==> src/rtl/accum_job_loader.sv <==
// Loads a job of FP32 words into SRAM, starts the accumulator with a dut_valid
// pulse, waits for completion and returns the result word from SRAM[N+1].
module accum_job_loader #(
  parameter int ADDR_W      = 16,
  parameter int TIMEOUT_CYC = 1024
) (
  input  logic              clk,
  input  logic              reset_n,
  input  logic              in_valid,
  output logic              in_ready,
  input  logic [31:0]       in_data,
  input  logic              in_last,
  output logic              dut_valid,
  input  logic              dut_ready,
  output logic              sram_grant,
  output logic              sram_write_enable,
  output logic [ADDR_W-1:0] sram_write_address,
  output logic [31:0]       sram_write_data,
  output logic [ADDR_W-1:0] sram_read_address,
  input  logic [31:0]       sram_read_data,
  output logic              result_valid,
  output logic [31:0]       result_data,
  input  logic              result_ready,
  output logic              err_overflow,
  output logic              err_timeout
);

  localparam logic [ADDR_W-1:0] MAX_N    = {{(ADDR_W-1){1'b1}}, 1'b0};
  localparam int                TMR_W    = $clog2(TIMEOUT_CYC + 1);
  localparam logic [TMR_W-1:0]  TMR_LAST = TMR_W'(TIMEOUT_CYC - 1);
  localparam logic [ADDR_W-1:0] ONE      = {{(ADDR_W-1){1'b0}}, 1'b1};

  typedef enum logic [2:0] {
    S_LOAD, S_WR_CNT, S_START, S_WAIT_BUSY, S_WAIT_DONE, S_RD_REQ, S_RD_CAP, S_PRESENT
  } state_t;

  state_t            state_reg, state_next;
  logic [ADDR_W-1:0] wptr_reg, wptr_next;
  logic [ADDR_W-1:0] cnt_reg, cnt_next;
  logic [TMR_W-1:0]  timer_reg, timer_next;
  logic [31:0]       result_reg, result_next;
  logic              err_ovf_reg, err_ovf_next;
  logic              err_to_reg, err_to_next;

  logic              in_ready_c, dut_valid_c, grant_c, we_c, rvalid_c;
  logic [ADDR_W-1:0] waddr_c, raddr_c;
  logic [31:0]       wdata_c;

  always_ff @(posedge clk) begin
    if (!reset_n) begin
      state_reg   <= S_LOAD;
      wptr_reg    <= ONE;
      cnt_reg     <= '0;
      timer_reg   <= '0;
      result_reg  <= '0;
      err_ovf_reg <= 1'b0;
      err_to_reg  <= 1'b0;
    end else begin
      state_reg   <= state_next;
      wptr_reg    <= wptr_next;
      cnt_reg     <= cnt_next;
      timer_reg   <= timer_next;
      result_reg  <= result_next;
      err_ovf_reg <= err_ovf_next;
      err_to_reg  <= err_to_next;
    end
  end

  always_comb begin
    state_next   = state_reg;
    wptr_next    = wptr_reg;
    cnt_next     = cnt_reg;
    timer_next   = timer_reg;
    result_next  = result_reg;
    err_ovf_next = err_ovf_reg;
    err_to_next  = err_to_reg;
    in_ready_c   = 1'b0;
    dut_valid_c  = 1'b0;
    grant_c      = 1'b1;
    we_c         = 1'b0;
    waddr_c      = '0;
    wdata_c      = '0;
    raddr_c      = '0;
    rvalid_c     = 1'b0;
    case (state_reg)
      S_LOAD: begin
        in_ready_c = 1'b1;
        if (in_valid) begin
          // cnt==0 only on the first word of a job, since cnt saturates
          if (cnt_reg == '0) begin
            err_ovf_next = 1'b0;
            err_to_next  = 1'b0;
          end
          if (cnt_reg < MAX_N) begin
            we_c      = 1'b1;
            waddr_c   = wptr_reg;
            wdata_c   = in_data;
            wptr_next = wptr_reg + ONE;
            cnt_next  = cnt_reg + ONE;
          end else begin
            err_ovf_next = 1'b1;
          end
          if (in_last) state_next = S_WR_CNT;
        end
      end
      S_WR_CNT: begin
        we_c       = 1'b1;
        wdata_c    = 32'(cnt_reg);
        state_next = S_START;
      end
      S_START: begin
        grant_c = 1'b0;
        if (dut_ready) begin
          dut_valid_c = 1'b1;
          timer_next  = '0;
          state_next  = S_WAIT_BUSY;
        end
      end
      S_WAIT_BUSY, S_WAIT_DONE: begin
        grant_c = 1'b0;
        if ((state_reg == S_WAIT_BUSY) && !dut_ready) begin
          timer_next = '0;
          state_next = S_WAIT_DONE;
        end else if ((state_reg == S_WAIT_DONE) && dut_ready) begin
          state_next = S_RD_REQ;
        end else if (timer_reg == TMR_LAST) begin
          err_to_next = 1'b1;
          timer_next  = '0;
          wptr_next   = ONE;
          cnt_next    = '0;
          state_next  = S_LOAD;
        end else begin
          timer_next = timer_reg + 1'b1;
        end
      end
      S_RD_REQ: begin
        raddr_c    = cnt_reg + ONE;
        state_next = S_RD_CAP;
      end
      S_RD_CAP: begin
        raddr_c     = cnt_reg + ONE;
        result_next = sram_read_data;
        state_next  = S_PRESENT;
      end
      S_PRESENT: begin
        rvalid_c = 1'b1;
        if (result_ready) begin
          wptr_next  = ONE;
          cnt_next   = '0;
          state_next = S_LOAD;
        end
      end
      default: state_next = S_LOAD;
    endcase
  end

  // Outputs are forced to their idle values for the whole reset cycle
  assign in_ready           = in_ready_c & reset_n;
  assign dut_valid          = dut_valid_c & reset_n;
  assign sram_grant         = grant_c | ~reset_n;
  assign sram_write_enable  = we_c & reset_n;
  assign sram_write_address = reset_n ? waddr_c : '0;
  assign sram_write_data    = reset_n ? wdata_c : '0;
  assign sram_read_address  = reset_n ? raddr_c : '0;
  assign result_valid       = rvalid_c & reset_n;
  assign result_data        = reset_n ? result_reg : '0;
  assign err_overflow       = err_ovf_reg & reset_n;
  assign err_timeout        = err_to_reg & reset_n;

endmodule

==> config.mk <==
export PLATFORM = ihp-sg13g2
export DESIGN_NAME = accum_job_loader
export DESIGN_NICKNAME = d
export VERILOG_FILES = /design/src/rtl/accum_job_loader.sv
export SDC_FILE = /design/constraint.sdc
export NUM_CORES = 1
export LEC_CHECK = 0
export BUFFER_PORTS_ARGS = -buffer_cell sg13g2_buf_4
export CORE_ASPECT_RATIO = 1.2
export CORE_UTILIZATION = 40
export CTS_BUF_LIST = sg13g2_buf_4
export CTS_CLUSTER_SIZE = 8
export DETAILED_ROUTE_END_ITERATION = 8
export PLACE_DENSITY = 0.74
export SETUP_SLACK_MARGIN = 0.05
export SLEW_MARGIN = 15
export SYNTH_ARGS = -nofsm -noshare
export SYNTH_HDL_FRONTEND = slang
export SYNTH_SLANG_ARGS = --single-unit
==> constraint.sdc <==
create_clock -name clk -period 1.94 [get_ports clk]
set_clock_uncertainty 0.05 [all_clocks]
set_input_delay 0.388 -clock clk [delete_from_list [all_inputs] [get_ports clk]]
set_output_delay 0.388 -clock clk [all_outputs]
set_load 0.02 [all_outputs]
Yosys cells after proc, flatten, opt, wreduce, memory -nomap -nowiden
Cells that the tools add are included.
Widths: inputs -> output; s select.

word-level totals
  logic and storage cells = 108
  register bits after elaboration = 80

operators by class
  bitwise operators = 8
  equality and inequality tests = 20
  $lt $le $gt $ge = 1
  muxes and demuxes = 53
  add/sub/neg operators = 3
  reduce and logical (&&, ||, !) cells = 16

operators by type and width
  cell                   count
  $mux 16                18
  $mux 32                4
  $pmux 16 s3            2
  $pmux 32 s2            1
  $mux 11                4
  $add 16x1->16 const B  2
  $pmux 11 s2            1
  $mux 3                 7
  $pmux 3 s7             1
  $ne 2x2->1 const B     10
  $logic_not 16->1       1
  $lt 16x16->1 const B   1
  $mux 1                 13
  $eq 3x3->1 const B     4
  $add 11x1->11 const B  1
  $eq 11x10->1 const B   1
  $reduce_and 7->1       1
  $and 1x1->1            6
  $eq 3x2->1 const B     2
  $reduce_and 3->1       2
  $reduce_and 6->1       1
  $reduce_and 5->1       1
  $ne 4x4->1 const B     1
  $pmux 1 s2             2
  11 further kinds       14

Depth between registers and ports, before layout
  depth in word-level cells = 5
  gate-level depth with buffers = 10

Worst setup path before layout
OpenSTA, ideal clock, no wires.

  kind = input-to-output
  start point = in reset_n
  end point = out sram_write_data[10]
  cell stages on the path = 6
  arrival = 1,265 ps
  setup slack = 237 ps
  path buffers = 2
  required time = 1,502 ps
  cell sequence = buf_1 nand2_1 nor3_1 buf_1 a22oi_1 inv_1

on the way
  cells in the longest elaborated chain, start to end = 1

ends and longest elaborated chain
  what                line  RTL
  start: declaration  8     input logic reset_n,
  $mux 32             163   assign sram_write_data = reset_n ? wdata_c : '0;
  end: declaration    18    output logic [31:0] sram_write_data,

Every way passes these cells.

Worst setup path in the final report
  start point = reg cnt_reg[8]
  end point = out sram_read_address[12]

on the way
  cells in the longest elaborated chain, start to end = 3

ends and longest elaborated chain
  what                      line      RTL
  start: declaration        39        logic [ADDR_W-1:0] cnt_reg, cnt_next;
  start signal: assignment  61        cnt_reg <= cnt_next;
  $add 16x1->16             137, 141
  $mux 16                   -
  $mux 16                   164       assign sram_read_address = reset_n ? raddr_c : '0;
  end: declaration          19        output logic [ADDR_W-1:0] sram_read_address,

Every way passes these cells.

==> flow_summary.yaml <==
run_status:
  outcome: "finished, violations left"
  violations: "max-fanout violations"
clock_tree:
  clock-sinks: 80
  path_clk_slew_ps: 50
  clk_path_buf_depth: 2
  cts_hold_buffers: 0
  numCtsBuffers: 17
  h-tree-depth: 4
  cts_root_buf: "buf_4"
  clock_latency_ps: 290
  cts_tree: "built"
global_routing:
  antenna_found_initial: 0
  overflow: 0
  first_global_vias: 5312
  track_usage: 0.0834
  grt_max_degree: 17
  grt_pass1_wl_um: 34300
power:
  worst_ir_drop_vdd_uv: 5160
  leakagePower_nw: 680
  finalPower_mw: 3.46
  power.density_nw_per_um2: 268
route:
  antenna_left: 0
  vias_per_cell: 5.35
  drt_pass1_iterations: 4
  wire_per_inst_um: 22.9
  initialDrtViolationCount: 296
  wl_metal4_um: 447
  drcViolationCount: 0
  drt-total-wl_um: 21800
  dr_wl_metal3_um: 10000
  wl_metal2_um: 11300
  routed-via-count: 5090
logic_synthesis:
  synth_top_area_cell: "dfrbpq_1"
  netlist-cell-type-count: 38
  ys.flop_type: "dfrbpq_1"
  synthTopCellsByArea: "dfrbpq_1, and2_1, a21oi_1"
  yosys_warnings: 1
  synth_top_area_share: 0.418
  synthTopCellsByCount: "and2_1, dfrbpq_1, a21oi_1, o21ai_1, nand2_1"
  ys_seq_elements: 80
  synth.most_common_cell: "and2_1"
  syn_avg_cell_area_um2: 14.5
  netlist_area_um2: 9370
  synth_cells: 645
  synth-seq-area-share: 0.418
floorplan:
  rows: 43
  pin_count: 173
  die_height_um: 203
  core-area_um2: 22600
  die_area_um2: 35400
  taps: 0
  start_util: 0.414
  die_w_um: 175
critical_path:
  end_kind: "primary output"
  cp.arrival_ps: 1480
  cp_max_fo: 4
  worst-setup-path-type: "register to primary output"
  worstPathCellList: "nand4_1 > buf_1 > nor3_2 > and3_2 > nand2_2 > xor2_1 > nor2_1 > buf_4"
  cpMaxStageDelayCell: "and3_2"
  startpoint_type: "register"
  required_ps: 1500
  max_stage_delay_ps: 210
finish:
  regArea_um2: 3930
  fill_cells: 1304
  area_delta_synth_final_pct: 37.8
  nets: 1023
  drive_above_1_share: 0.248
  largest_register_ffs: 32
  diodes: 0
  multi_input_area_um2: 4610
timing:
  min_period_over_period: 0.991
  maxSlewViolCount: 0
  slew_headroom: 0.865
  tightestPinTransition_ps: 338
  hold_viol: 0
  fmax_mhz: 520
  drv_fanout: 1
  period_needed_ps: 1920
  hold_slack_ps: 211
  setup_tns_ps: 0
  rsz0062_at_grt: "yes"
  setup_viol: 0
worst_hold_path:
  hp-class: "input port to register"
flow_run:
  cap_violations: 0
placement:
  portBuffers: 172
  place_hpwl_um: 17500
  routabilityCongestion: 0.582
-- layout make-up --
class / count / share of cell area
multi-input cells: 472 / 0.357
inverters: 27 / 0.0115
clock buffers: 17 / 0.0191
tie cells: 80 / 0.0450
flip-flops and latches: 80 / 0.304
repair buffers: 275 / 0.263
-- layer usage --
| metal | part of all wire | global-route usage |
|---|---|---|
| Metal2 | 0.52 | 0.209 |
| Metal3 | 0.46 | 0.133 |
| Metal4 | 0.021 | 0 |
| Metal5 | 0.00046 | 0 |
-- worst max-delay path: cells and delay by family, from the launching register on --
kind | cells | cell delay [ps]
and+or+nand+nor | 5 | 650
buffers and inverters | 2 | 220
DFF | 1 | 200
xor gates and xnor gates | 1 | 120
-- through the flow --
step / util / cells / setup slack [ps] / area, um^2
2_1_floorplan: - / 724 / 237 / 9940
3_3_place_gp: 0.544 / 910 / 158 / 12300
3_5_place_dp: 0.545 / 912 / 95.9 / 12300
4_1_cts: 0.561 / 940 / 23.2 / 12700
5_1_grt: 0.570 / 951 / -126 / 12900
6_report: 0.570 / 951 / 17.4 / 12900
-- layout by cell type, fill, tap and decap left out, drive strengths merged --
cell type / Yosys / layout
or3: 7 / 7
xor2: 12 / 12
nand2b: 5 / 5
nor4: 5 / 5
a21oi: 71 / 71
a22oi: 19 / 19
or2: 6 / 6
nor2b: 7 / 7
o21ai: 64 / 64
a21o: 2 / 2
xnor2: 13 / 13
nand3b: 7 / 7
nand3: 11 / 11
nor3: 17 / 17
nand2: 55 / 55
and4: 6 / 6
and2: 82 / 82
mux2: 4 / 4
inv: 27 / 27
nor2: 55 / 55
tiehi: 1 / 80
a221oi: 6 / 6
and3: 6 / 6
buf: 65 / 292
dfrbpq: 80 / 80
mux4: 1 / 1
nand4: 11 / 11
-- final timing paths --
kind / from / endpoint / slack [ps] / depth (start not counted)
hold / removal: sram_read_data[30] / result_reg[30] / 210 / 3
hold reg to reg: timer_reg[10] / timer_reg[10] / 240 / 2
setup / recovery: cnt_reg[8] / sram_read_address[12] / 20 / 8
setup reg to reg: state_reg[0] / wptr_reg[10] / 210 / 8
-- kinds of logic (layout without fill, tap and decap cells) --
| family | Yosys count | after routing | synth area share |
|---|---|---|---|
| AO/OA/AOI/OAI | 162 | 162 | 0.166 |
| XOR/XNOR | 25 | 25 | 0.0387 |
| buffers and inverters | 92 | 319 | 0.0924 |
| flip-flops | 80 | 80 | 0.418 |
| multiplexers | 5 | 5 | 0.0118 |
| other | 1 | 80 | 0.000775 |
| AND/OR/NAND/NOR | 280 | 280 | 0.272 |
-- power breakdown --
group	internal, mW	switching [mW]	total (mW)
combinational	0.230	0.273	0.503
sequential	2.25	0.0159	2.27
clock	0.319	0.367	0.687
total	2.80	0.656	3.46
-- what timing repair did --
item,4_1_cts,5_1_grt
endpoints found under the setup margin,52,63
pin swaps,7,13
setup buffers,11,12
gates cloned,0,0
gates resized for setup,15,23
Note: power is estimated with default switching activity, not from simulation.
